File: src/rtl/axi_ic_pkg.sv
// Shared constants and width helpers for the interconnect control-path blocks.
package axi_ic_pkg;

    localparam int unsigned DefDataW = 8;
    localparam int unsigned DefDepth = 4;

    // Pointer width for a FIFO of the given depth; kept at least 1 bit wide.
    function automatic int unsigned ptr_w(input int unsigned depth);
        return (depth < 2) ? 1 : $clog2(depth);
    endfunction

    // Occupancy counter width: one extra bit so the full count DEPTH is representable.
    function automatic int unsigned cnt_w(input int unsigned depth);
        return ptr_w(depth) + 1;
    endfunction

endpackage

File: src/rtl/pvs_fifo_ctrl.sv
// FIFO bookkeeping for pulse_valid_source: pointers, occupancy, push/pop
// decisions and the sticky overflow flag. Storage lives in the parent.
module pvs_fifo_ctrl
    import axi_ic_pkg::*;
#(
    parameter int unsigned DEPTH = DefDepth,
    parameter int unsigned PtrW  = ptr_w(DEPTH),
    parameter int unsigned CntW  = cnt_w(DEPTH)
) (
    input  logic            clk_i,
    input  logic            rst_ni,
    input  logic            pulse_i,
    input  logic            ready_i,
    input  logic            clear_ovf_i,
    output logic            valid_o,
    output logic            push_o,
    output logic [PtrW-1:0] wr_ptr_o,
    output logic [PtrW-1:0] rd_ptr_o,
    output logic [CntW-1:0] pending_o,
    output logic            overflow_o
);

    localparam logic [CntW-1:0] FullCnt = CntW'(DEPTH);

    logic [PtrW-1:0] wr_ptr_d, wr_ptr_q;
    logic [PtrW-1:0] rd_ptr_d, rd_ptr_q;
    logic [CntW-1:0] count_d, count_q;
    logic            ovf_d, ovf_q;
    logic            valid_d, valid_q;
    logic            pop, push, drop, full;

    // Handshake decisions and next-state for pointers, count, valid and overflow.
    always_comb begin
        full = (count_q == FullCnt);
        pop  = valid_q & ready_i;
        // A pop on the same edge frees a slot, so a full FIFO can still accept.
        push = pulse_i & (~full | pop);
        drop = pulse_i & full & ~pop;

        wr_ptr_d = push ? wr_ptr_q + PtrW'(1) : wr_ptr_q;
        rd_ptr_d = pop  ? rd_ptr_q + PtrW'(1) : rd_ptr_q;

        count_d = count_q;
        if (push && !pop) begin
            count_d = count_q + CntW'(1);
        end else if (pop && !push) begin
            count_d = count_q - CntW'(1);
        end

        // Valid is registered from the next count so READY/Pulse_In never reach VALID combinationally.
        valid_d = (count_d != '0);

        // A drop on the same edge as a clear keeps the flag set.
        ovf_d = ovf_q;
        if (drop) begin
            ovf_d = 1'b1;
        end else if (clear_ovf_i) begin
            ovf_d = 1'b0;
        end
    end

    // Control state registers with asynchronous reset.
    always_ff @(posedge clk_i or negedge rst_ni) begin
        if (!rst_ni) begin
            wr_ptr_q <= '0;
            rd_ptr_q <= '0;
            count_q  <= '0;
            ovf_q    <= 1'b0;
            valid_q  <= 1'b0;
        end else begin
            wr_ptr_q <= wr_ptr_d;
            rd_ptr_q <= rd_ptr_d;
            count_q  <= count_d;
            ovf_q    <= ovf_d;
            valid_q  <= valid_d;
        end
    end

    assign valid_o    = valid_q;
    assign push_o     = push;
    assign wr_ptr_o   = wr_ptr_q;
    assign rd_ptr_o   = rd_ptr_q;
    assign pending_o  = count_q;
    assign overflow_o = ovf_q;

endmodule

File: src/rtl/pulse_valid_source.sv
// Turns single-cycle payload pulses into a VALID/READY source, buffering
// bursts in a small FIFO while the sink stalls.
module pulse_valid_source
    import axi_ic_pkg::*;
#(
    parameter int unsigned DATA_W = DefDataW,
    parameter int unsigned DEPTH  = DefDepth
) (
    input  logic                     ACLK,
    input  logic                     ARESETN,
    input  logic                     Pulse_In,
    input  logic [DATA_W-1:0]        Pulse_Data,
    output logic                     VALID,
    output logic [DATA_W-1:0]        DATA,
    input  logic                     READY,
    output logic [$clog2(DEPTH):0]   Pending,
    output logic                     Overflow,
    input  logic                     Clear_Ovf
);

    localparam int unsigned PtrW = ptr_w(DEPTH);
    localparam int unsigned CntW = $clog2(DEPTH) + 1;

    logic              push;
    logic [PtrW-1:0]   wr_ptr;
    logic [PtrW-1:0]   rd_ptr;
    logic [DATA_W-1:0] mem_q [DEPTH];

    pvs_fifo_ctrl #(
        .DEPTH (DEPTH),
        .PtrW  (PtrW),
        .CntW  (CntW)
    ) u_ctrl (
        .clk_i       (ACLK),
        .rst_ni      (ARESETN),
        .pulse_i     (Pulse_In),
        .ready_i     (READY),
        .clear_ovf_i (Clear_Ovf),
        .valid_o     (VALID),
        .push_o      (push),
        .wr_ptr_o    (wr_ptr),
        .rd_ptr_o    (rd_ptr),
        .pending_o   (Pending),
        .overflow_o  (Overflow)
    );

    // Payload storage; deliberately not reset, contents only observed while VALID.
    always_ff @(posedge ACLK) begin
        if (push) begin
            mem_q[wr_ptr] <= Pulse_Data;
        end
    end

    // Head entry is driven straight from storage, which only changes on an edge.
    assign DATA = mem_q[rd_ptr];

endmodule

File: config.mk
export PLATFORM = asap7
export DESIGN_NAME = pulse_valid_source
export DESIGN_NICKNAME = d
export VERILOG_FILES = /design/src/rtl/axi_ic_pkg.sv /design/src/rtl/pvs_fifo_ctrl.sv /design/src/rtl/pulse_valid_source.sv
export SDC_FILE = /design/constraint.sdc
export NUM_CORES = 1
export LEC_CHECK = 0
export CORE_UTILIZATION = 30
export CORNER = TC
export CTS_BUF_LIST = BUFx16f_ASAP7_75t_R
export DETAILED_ROUTE_END_ITERATION = 6
export DONT_BUFFER_PORTS = 1
export GPL_TIMING_DRIVEN = 0
export PLACE_DENSITY = 0.56
export SLEW_MARGIN = 25
export SYNTH_ARGS = -nofsm -noshare
export SYNTH_HDL_FRONTEND = slang
export SYNTH_HIERARCHICAL = 1
export SYNTH_MINIMUM_KEEP_SIZE = 0
export SYNTH_SLANG_ARGS = --single-unit
export TNS_END_PERCENT = 50
File: constraint.sdc
# times in ps, capacitances in fF
create_clock -name ACLK -period 576 [get_ports ACLK]
set_input_delay 28.8 -clock ACLK [delete_from_list [all_inputs] [get_ports ACLK]]
set_output_delay 28.8 -clock ACLK [all_outputs]
set_load 1 [all_outputs]
==> results of run 1 <==
==> layout make-up <==
class / count / area (um2) / area share
Sequential cell: 41 / 12.7 / 0.364
Buffer: 13 / 1.56 / 0.0446
Clock buffer: 5 / 1.60 / 0.0458
Timing Repair Buffer: 11 / 0.802 / 0.0229
Clock inverter: 2 / 0.146 / 0.00417
Tap cell: 72 / 2.10 / 0.0600
Multi-Input combinational cell: 138 / 13.9 / 0.397
Inverter: 40 / 1.76 / 0.0504
Tie cell: 9 / 0.394 / 0.0113
==> cell families (layout without fill, tap and decap cells) <==
family,after synthesis,in the layout
other cells,1,9
xor+xnor,7,7
buf+inv,53,71
flops,41,41
simple gates,63,63
compound gates,68,68
==> worst max path at each step <==
stage	slack, ps	endpoint	start	cells after the start
finish	285	mem_q[1][0]	u_ctrl/valid_o	7
global route	273	mem_q[1][6]	u_ctrl/pending_o[0]	8
CTS	285	mem_q[1][7]	u_ctrl/valid_o	7
detailed placement	286	mem_q[1][6]	u_ctrl/valid_o	7
global placement	287	mem_q[1][6]	u_ctrl/valid_o	7
floorplan	314	mem_q[1][0]	u_ctrl/pending_o[0]	8
==> power by group <==
group | internal [W] | total (W) | switching, W
logic | 0.000127 | 0.000249 | 0.000122
registers | 0.000161 | 0.000184 | 0.0000232
clock network | 0.0000613 | 0.0000954 | 0.0000341
total | 0.000349 | 0.000528 | 0.000179
==> placed cells by master, fill, tap and decap left out, drive strengths merged, types with 4 or more instances in the layout <==
master and n:
DFFHQN 32, OR3 9, INV 42, NAND2 20
NOR2 11, AO21 28, AND3 4, OA21 26
BUF 29, OR4 8, AND4 9, OA211 12
XNOR2 7, TIEHI 9, DFFASRHQN 9
==> flip-flops by register name, indices dropped and copies added, names as in the netlist <==
name and flops:
mem_q 32, u_ctrl/pending_o 3, u_ctrl/rd_ptr_o 2, u_ctrl/wr_ptr_o 2, u_ctrl/overflow_o 1, u_ctrl/valid_o 1
==> stage by stage <==
stage | utilization | hold slack (ps) | setup WS (ps) | std cells
after floorplan | - | 7.64 | 314 | 241
after global placement | 0.336 | 7.85 | 287 | 313
after detailed placement | 0.336 | 7.83 | 286 | 313
after CTS | 0.362 | 5.47 | 285 | 331
after global routing | 0.362 | 5.52 | 273 | 331
final | 0.362 | 4.88 | 285 | 331
==> timing repair <==
item,in CTS,in global routing
hold endpoints to repair,18,0
hold buffers,11,0
setup endpoints to repair,0,0
==> layer usage <==
layer  track usage  up-vias  part of all wire
M7               0        -                 0
M6               0        0                 0
M5          0.0208        0             0.041
M4          0.0144       25             0.054
M3          0.0914       90              0.44
M2           0.133     1117              0.46
M1               -      813                 -
==> key figures, run 1 <==
Route
  – WL M2: 282 um
  – Routed via count: 2045
  – Vias per cell: 6.18
  – WL/cell: 1.85 um
  – DR WL M3: 270 um
  – TritonRoute pass-1 iters: 4
  – M4 wire len: 33 um
  – Post-route ant nets: 0
  – Drt initial violations: 39
  – Drt drc: 0
  – WL final: 611 um

Worst setup path
  – R2R Setup Slk: 285 ps
  – CP Capture Type: flip-flop
  – Worst path cell trace: INVx2, AO21x1, OA21x2, BUFx3, NAND2x2, NOR2x1, OA21x2
  – Critical Path Fanout Max: 10
  – Slowest cell on crit path: DFFASRHQNx1
  – Worst path max stage delay: 64 ps
  – Worst setup path category: flip-flop to flip-flop
  – CP Data Required Time: 610 ps
  – WP buf/inv: 2
  – Most frequent cell on the critical path: OA21x2
  – Reg2reg end: mem_q[1][0]
  – Worst Reg-to-Reg Cells: 7
  – Worst Setup Start Kind: flip-flop
  – Top delay family on crit path: compound AO/OA/AOI/OAI gates
  – R2r startpoint: u_ctrl/valid_o
  – CP Data Arrival Time: 325 ps

STA
  – Final hold vios: 0
  – Minimum clock period: 291 ps
  – Slew @ Worst Pin: 75.3 ps
  – Setup_tns: 0 ps
  – Worst slew margin: 0.765
  – Endpoints failing setup: 0
  – Max-slew violation count: 0
  – Final period utilization: 0.505
  – Maximum clock rate: 3440 MHz
  – Final worst clock skew: 2.27 ps
  – RSZ-0062 raised after global routing: no

Global route
  – Vias in the first global route: 1903
  – First-pass GRT wire length: 974 um
  – Pin count of the biggest net entering global routing: 13
  – Tot GR Track Use: 0.0528
  – Gr ovfl total: 0

Synthesis
  – Syn Area/Cell: 0.129 um2
  – Post-Syn Area: 30.0 um2
  – Adder-Cell Fraction of Synth Area: 0
  – XOR/XNOR Fraction of Synth Area: 0.0394
  – Post-Synthesis Cells: 233
  – Seq/Total Area, Yosys: 0.425
  – Number of distinct library cells after synthesis: 28
  – Top FF cell, synth: DFFHQNx1
  – Seq cells post-synth: 41
  – Yosys Warn Count: 33
  – Most frequent cells after synthesis: 39 x INVx1, 32 x DFFHQNx1, 26 x AO21x1, 26 x OA21x2, 18 x NAND2x1
  – Most numerous cell in the Yosys netlist: INVx1
  – Synth top area share: 0.311
  – Post-synthesis compound-gate area fraction: 0.226
  – Largest family of logic cells by synthesized area: compound AO/OA/AOI/OAI gates
  – Simple-gate area share of the yosys netlist: 0.198
  – Cell taking the most area after synthesis: DFFHQNx1
  – Ranking of synthesized cells by area: DFFHQNx1 31%, DFFASRHQNx1 11%, OA21x2 8.8%, AO21x1 7.6%, INVx1 5.7%
  – Fraction of registers with async set/reset: 0.220

Clock network
  – TritonCTS Buffers: 5
  – CTS root buf: BUFx16f
  – PostCTS Resize Cnt: 0
  – Clk slew on worst S/H paths: 11 ps
  – CTS max path bufs: 2
  – Clock Sinks: 41
  – # Post-CTS Setup Buffers: 0
  – CTS tree: built
  – CTS H-tree depth: 2
  – Skew-Pair Late Insertion Delay: 40 ps

Finish
  – Area grow syn2layout: 16.7%
  – Post-route cell area: 35.0 um2
  – Ant diodes: 0
  – Share of post-route cells with drive strength above 1: 0.309
  – Filler instances: 477
  – Nets: 272

Floorplanning
  – IO Pins: 26
  – Standard-cell rows: 36
  – Core Area: 96.6 um2
  – Initial core utilization: 0.311
  – DIE AREA: 144 um2
  – Die Ht: 12.0 um
  – Die Width: 12.0 um

Pwr
  – Peak VDD IR: 2820 uV
  – Pwr dens: 15100 nW/um2
  – Leak: 27.1 nW
  – PnR Total Power: 0.000528 W

Placed design
  – GP Congestion: 0.528
  – Port Buf Inserts: 0
  – Detailed Place HPWL: 417 um
  – Post-DP Area: 32.4 um2

Hold path
  – Tightest Hold Check Type: input pin to async pin

Job
  – Number of max-cap violations: 0

Status
  – Outcome: completed
(Power assumes the default switching activity.)
==> run 2, diff against run 1 <==
ABC_AREA = 1   (was default)
clock period = 300 ps   (was 576 ps; I/O delays follow)
==> run 2 against run 1 <==
  * Wire length is 5.2% higher
  * Flip-flop and latch count unchanged
  * Non-clock buffer count is 5 higher
  * Final cell count increased by 22%
==> key figures, run 2 <==
Floorplanning
  – Initial core utilization: 0.306 (-0.00406)
  – IO Pins: 26 (unchanged)
  – Die Ht: 13.2 um (+10%)
  – Standard-cell rows: 41 (+14%)
  – Core Area: 124 um2 (+28%)
  – Die Width: 13.2 um (+10%)
  – DIE AREA: 175 um2 (+22%)

Global route
  – Pin count of the biggest net entering global routing: 12 (-1)
  – Tot GR Track Use: 0.0480 (-0.00480)
  – First-pass GRT wire length: 1060 um (+8.7%)
  – Gr ovfl total: 0 (unchanged)
  – Vias in the first global route: 2115 (+11%)

STA
  – Worst slew margin: 0.779 (+0.0143)
  – Setup_tns: 0 ps (unchanged)
  – Minimum clock period: 285 ps (-6.07 ps)
  – Hold_ws: 7.93 ps (+3.05 ps)
  – Final hold vios: 0 (unchanged)
  – Final period utilization: 0.949 (+0.444)
  – Endpoints failing setup: 0 (unchanged)
  – Final worst clock skew: 1.68 ps (-0.593 ps)
  – Max-slew violation count: 0 (unchanged)
  – RSZ-0062 raised after global routing: no
  – Slew @ Worst Pin: 70.7 ps (-4.57 ps)
  – Maximum clock rate: 3510 MHz (+2.1%)

Clock network
  – # Post-CTS Setup Buffers: 0 (unchanged)
  – Post-CTS Hold Fix Bufs: 15 (+4)
  – CTS root buf: BUFx16f
  – Clock Sinks: 41 (unchanged)
  – CTS H-tree depth: 2 (unchanged)
  – CTS max path bufs: 2 (unchanged)
  – PostCTS Resize Cnt: 0 (unchanged)
  – TritonCTS Buffers: 5 (unchanged)
  – CTS tree: built
  – Skew-Pair Late Insertion Delay: 40 ps (about the same)
  – Clk slew on worst S/H paths: 11 ps (about the same)

Finish
  – Largest reg by FF count: mem_q
  – Ant diodes: 0 (unchanged)
  – Area grow syn2layout: 14.6%
  – Share of post-route cells with drive strength above 1: 0.211 (-0.0977)
  – Most frequent cells in the layout: 66 x OAI21x1, 53 x INVx1, 41 x NOR2x1
  – Largest register FFs: 32 (unchanged)
  – Leading cell type in the layout, fill and taps excluded: OAI21x1
  – Non-filler instance count after layout: 404 (+22%)
  – Nets: 335 (+23%)

Worst setup path
  – Most frequent cell on the critical path: NAND3x1
  – Critical Path Fanout Max: 10 (unchanged)
  – Worst setup path category: flip-flop to flip-flop
  – Worst path max stage delay: 83 ps (+18 ps)
  – WP buf/inv: 4 (+2)
  – Worst Setup Start Kind: flip-flop
  – CP Capture Type: flip-flop
  – CP Data Required Time: 327 ps (-283 ps)
  – Worst path cell trace: INVx5, NAND3x1, OA21x2, BUFx6f, INVx2, NOR2x2, BUFx12f, NAND3x1, NAND2x2
  – Slowest cell on crit path: DFFASRHQNx1
  – CP Data Arrival Time: 312 ps (-13 ps)
  – Top delay family on crit path: flip-flops

Synthesis
  – Seq/Total Area, Yosys: 0.336 (-0.0889)
  – XOR/XNOR Fraction of Synth Area: 0.0338 (-0.00554)
  – Syn Area/Cell: 0.130 um2 (+0.90%)
  – Fraction of registers with async set/reset: 0.220 (unchanged)
  – Post-Synthesis Cells: 292 (+25%)
  – Simple-gate area share of the yosys netlist: 0.287 (+0.0893)
  – Post-Syn Area: 37.9 um2 (+26%)
  – Number of distinct library cells after synthesis: 25 (-11%)
  – Largest family of logic cells by synthesized area: simple AND/OR/NAND/NOR gates
  – Cell taking the most area after synthesis: DFFHQNx1
  – Post-synthesis compound-gate area fraction: 0.215 (-0.0107)
  – Most numerous cell in the Yosys netlist: OAI21x1
  – Top FF cell, synth: DFFHQNx1
  – Ranking of synthesized cells by area: DFFHQNx1 25%, OAI21x1 20%, NOR2x1 9.5%, DFFASRHQNx1 9.0%, NAND3x1 7.6%
  – Synth top area share: 0.246 (-0.0651)
  – Adder-Cell Fraction of Synth Area: 0 (unchanged)
  – Yosys Warn Count: 33 (unchanged)
  – Seq cells post-synth: 41 (unchanged)
  – Most frequent cells after synthesis: 66 x OAI21x1, 52 x INVx1, 41 x NOR2x1

Route
  – Routed via count: 2209 (+8.0%)
  – Post-route ant nets: 0 (unchanged)
  – Drt initial violations: 44 (+13%)
  – TritonRoute pass-1 iters: 3 (-1)
  – Vias per cell: 5.47 (-11%)
  – WL/cell: 1.59 um (-14%)
  – WL final: 643 um (+5.2%)
  – Drt drc: 0 (unchanged)

Job
  – Number of max-cap violations: 0 (unchanged)

Pwr
  – Leak: 30.5 nW (+13%)
  – Pwr dens: 26800 nW/um2 (+77%)
  – Peak VDD IR: 6800 uV (+140%)
  – PnR Total Power: 0.00116 W (+120%)

Placed design
  – Cell count after placement: 382 (+22%)
  – Detailed Place HPWL: 511 um (+23%)
  – GP Congestion: 0.548 (+3.7%)
  – Port Buf Inserts: 0 (unchanged)

Status
  – Outcome: completed

Hold path
  – Tightest Hold Check Type: input pin to flip-flop
## run 2: routing by layer
metal,global-route usage,routed length [um],vias up
M5,0.0177,24,0
M7,0,0,-
M3,0.0933,313,52
M6,0,0,0
M1,-,-,940
M2,0.111,279,1189
M4,0.0124,26,28
## run 2: cells by family (layout without fill, tap and decap cells)
family,count (synthesis),after routing
and+or+nand+nor,97,97
buffers and inverters,75,97
AOI/OAI and AO/OA,70,70
DFF,41,41
xor gates and xnor gates,8,8
other,1,9
## run 2: metrics by stage
step	utilization	worst slack [ps]	area (um2)
2_1_floorplan	-	25.8	38.3
3_3_place_gp	0.329	9.92	40.7
3_5_place_dp	0.329	9.63	40.7
4_1_cts	0.351	13.4	43.5
5_1_grt	0.351	0.609	43.5
6_report	0.351	15.3	43.5
## run 2: cell type report
| type | instances | area, um2 |
|---|---|---|
| clock buffer | 5 | 1.60 |
| fill | 609 | 80.3 |
| tie | 9 | 0.394 |
| timing repair buffer | 15 | 1.09 |
| sequential | 41 | 12.7 |
| multi-input combinational | 175 | 20.3 |
| clock inverter | 2 | 0.102 |
| tap | 82 | 2.39 |
| inverter | 61 | 2.96 |
| buffer | 14 | 1.85 |
## run 2: final timing paths
path,end,slack (ps),cells after the start,from
max in group asynchronous,u_ctrl/pending_o[2],280,3,ARESETN
min reg2reg,mem_q[1][7],65,3,mem_q[1][7]
max reg2reg,mem_q[2][0],15,9,u_ctrl/pending_o[2]
max,mem_q[2][0],15,9,u_ctrl/pending_o[2]
min in group asynchronous,u_ctrl/pending_o[1],8,3,ARESETN
min,mem_q[3][5],8,3,Pulse_Data[5]
## run 2: power breakdown
group	internal, W	switching, W
registers	0.000301	0.0000671
clock network	0.000116	0.0000644
logic	0.000227	0.000389
## run 2: tightest hold or removal path, stage by stage
cell,delay (ps)
BUFx2,20
INVx1,16
OAI21x1,10
==> run 3, diff against run 2 <==
PLACE_DENSITY = default   (was 0.56)
==> run 3 against run 2 <==
  * Wire length is 0.31% higher
  * Power is 2.7% higher
  * Global-route usage hardly changed
  * Die area did not move
  * Cell area grew 0.81%
  * Sequential share of layout area decreased by 0.23 points
  * Hold slack worse by 1.7 ps
  * Final cell count grew 0.25%
  * Non-clock buffer count did not move
  * Clock power rose by 15%
  * Core utilization is 0.28 points higher
==> key figures, run 3 (same netlist as run 2, synthesis figures left out) <==
Floorplanning
  – IO Pins: 26 (unchanged)
  – DIE AREA: 175 um2 (unchanged)
  – Core Area: 124 um2 (unchanged)
  – Standard-cell rows: 41 (unchanged)
  – Die Ht: 13.2 um (unchanged)
  – Initial core utilization: 0.306 (unchanged)
  – Die Width: 13.2 um (unchanged)

Status
  – Outcome: completed

Global route
  – Gr ovfl total: 0 (unchanged)
  – Vias in the first global route: 2166 (+2.4%)
  – Tot GR Track Use: 0.0483 (+0.000369)
  – First-pass GRT wire length: 1080 um (+1.6%)
  – Pin count of the biggest net entering global routing: 14 (+2)

Route
  – Drt drc: 0 (unchanged)
  – WL final: 645 um (+0.31%)
  – Vias per cell: 5.55 (+1.4%)
  – Routed via count: 2246 (+1.7%)
  – TritonRoute pass-1 iters: 2 (-1)
  – WL/cell: 1.59 um (about the same)
  – Post-route ant nets: 0 (unchanged)
  – Drt initial violations: 36 (-18%)

Worst setup path
  – Worst setup path category: flip-flop to flip-flop
  – CP Data Arrival Time: 313 ps (about the same)
  – Worst path max stage delay: 83 ps (about the same)
  – Worst Setup Start Kind: flip-flop
  – Most frequent cell on the critical path: NAND3x1
  – Critical Path Fanout Max: 10 (unchanged)
  – Slowest cell on crit path: DFFASRHQNx1
  – CP Capture Type: flip-flop
  – CP Data Required Time: 328 ps (about the same)
  – Worst path cell trace: INVx5, NAND3x1, OA21x2, BUFx6f, INVx2, NOR2x2, BUFx12f, NAND3x1, NAND2x2

Finish
  – Area grow syn2layout: 15.5%
  – Non-filler instance count after layout: 405 (+0.25%)
  – Ant diodes: 0 (unchanged)
  – Share of post-route cells with drive strength above 1: 0.217 (+0.00554)
  – Largest register FFs: 32 (unchanged)
  – Largest reg by FF count: mem_q
  – Filler instances: 585 (-3.9%)
  – Most frequent cells in the layout: 66 x OAI21x1, 52 x INVx1, 41 x NOR2x1
  – Nets: 335 (unchanged)
  – Leading cell type in the layout, fill and taps excluded: OAI21x1

Clock network
  – CTS max path bufs: 2 (unchanged)
  – TritonCTS Buffers: 5 (unchanged)
  – Clock Sinks: 41 (unchanged)
  – # Post-CTS Setup Buffers: 0 (unchanged)
  – Skew-Pair Late Insertion Delay: 41 ps (about the same)
  – CTS root buf: BUFx16f
  – CTS H-tree depth: 2 (unchanged)
  – CTS tree: built
  – Clk slew on worst S/H paths: 12 ps (about the same)

STA
  – Slew @ Worst Pin: 70.3 ps (-0.371 ps)
  – Endpoints failing setup: 0 (unchanged)
  – Final worst clock skew: 2.58 ps (+0.897 ps)
  – Minimum clock period: 285 ps (-0.132 ps)
  – Maximum clock rate: 3510 MHz (about the same)
  – RSZ-0062 raised after global routing: no
  – Final period utilization: 0.949 (about the same)
  – Final hold vios: 0 (unchanged)
  – Hold_ws: 6.22 ps (-1.71 ps)
  – Max-slew violation count: 0 (unchanged)
  – Worst slew margin: 0.780 (+0.00116)
  – Setup_tns: 0 ps (unchanged)

Pwr
  – Pwr dens: 27300 nW/um2 (+1.9%)
  – Peak VDD IR: 7660 uV (+13%)
  – Leak: 31.1 nW (+1.8%)

Placed design
  – GP Congestion: 0.545 (-0.44%)
  – Port Buf Inserts: 0 (unchanged)
  – Detailed Place HPWL: 506 um (-1.1%)
  – Cell count after placement: 382 (unchanged)

Hold path
  – Tightest Hold Check Type: input pin to async pin

Job
  – Number of max-cap violations: 0 (unchanged)
## run 3: area by class of cell
type,count,area (um2),share of cell area
Multi-Input combinational cell,175,20.3,0.464
Sequential cell,41,12.7,0.291
Inverter,61,2.96,0.0676
Tap cell,82,2.39,0.0546
Clock buffer,6,1.92,0.0439
Buffer,14,1.85,0.0423
Timing Repair Buffer,15,1.09,0.0250
Tie cell,9,0.394,0.00899
Clock inverter,2,0.131,0.00300
## run 3: repair_timing
action / CTS / global route
resized for setup: 0 / 0
endpoints found under the hold margin: 43 / 0
hold buffers: 15 / 0
## run 3: final timing paths
path | start | to | slack, ps | cells after the start
min reg2reg | mem_q[1][3] | mem_q[1][3] | 65 | 3
max | u_ctrl/pending_o[2] | mem_q[2][0] | 15 | 9
min | ARESETN | u_ctrl/pending_o[1] | 6 | 3
max reg2reg | u_ctrl/pending_o[2] | mem_q[2][0] | 15 | 9
max in group asynchronous | ARESETN | u_ctrl/wr_ptr_o[0] | 281 | 3
min in group ACLK | Pulse_Data[5] | mem_q[3][5] | 8 | 3
## run 3: power breakdown
group          leakage [nW]  total [W]  internal, W  switching, W
clock                  3.20   0.000209     0.000140     0.0000694
sequential             8.91   0.000365     0.000301     0.0000640
combinational          19.0   0.000622     0.000228      0.000395
## run 3: per-stage QoR
stage | power [W] | utilization | setup slack, ps | cell area (um2)
after detailed placement | 0.000992 | 0.329 | 11.0 | 40.7
after floorplan | 0.000929 | - | 25.8 | 38.3
after CTS | 0.00121 | 0.354 | 14.7 | 43.8
after global routing | 0.00125 | 0.354 | 3.61 | 43.8
after global placement | 0.000987 | 0.329 | 9.98 | 40.7
final | 0.00120 | 0.354 | 15.4 | 43.8
## run 3: metal layers
metal  track usage  share of wire  up-vias  wire (um)
M3          0.0935           0.48       60        310
M4          0.0155          0.043       26         28
M1               -              -      941          -
M6               0              0        0          0
M7               0              0        -          0
M2           0.111           0.43     1219        280
M5          0.0172          0.039        0         25
## run 3: worst max-delay path: cells and delay by family (launching register included)
kind / cells / cell delay, ps
AO/OA/AOI/OAI: 1 / 31
buffers and inverters: 4 / 78
flip-flops: 1 / 83
AND/OR/NAND/NOR: 4 / 75
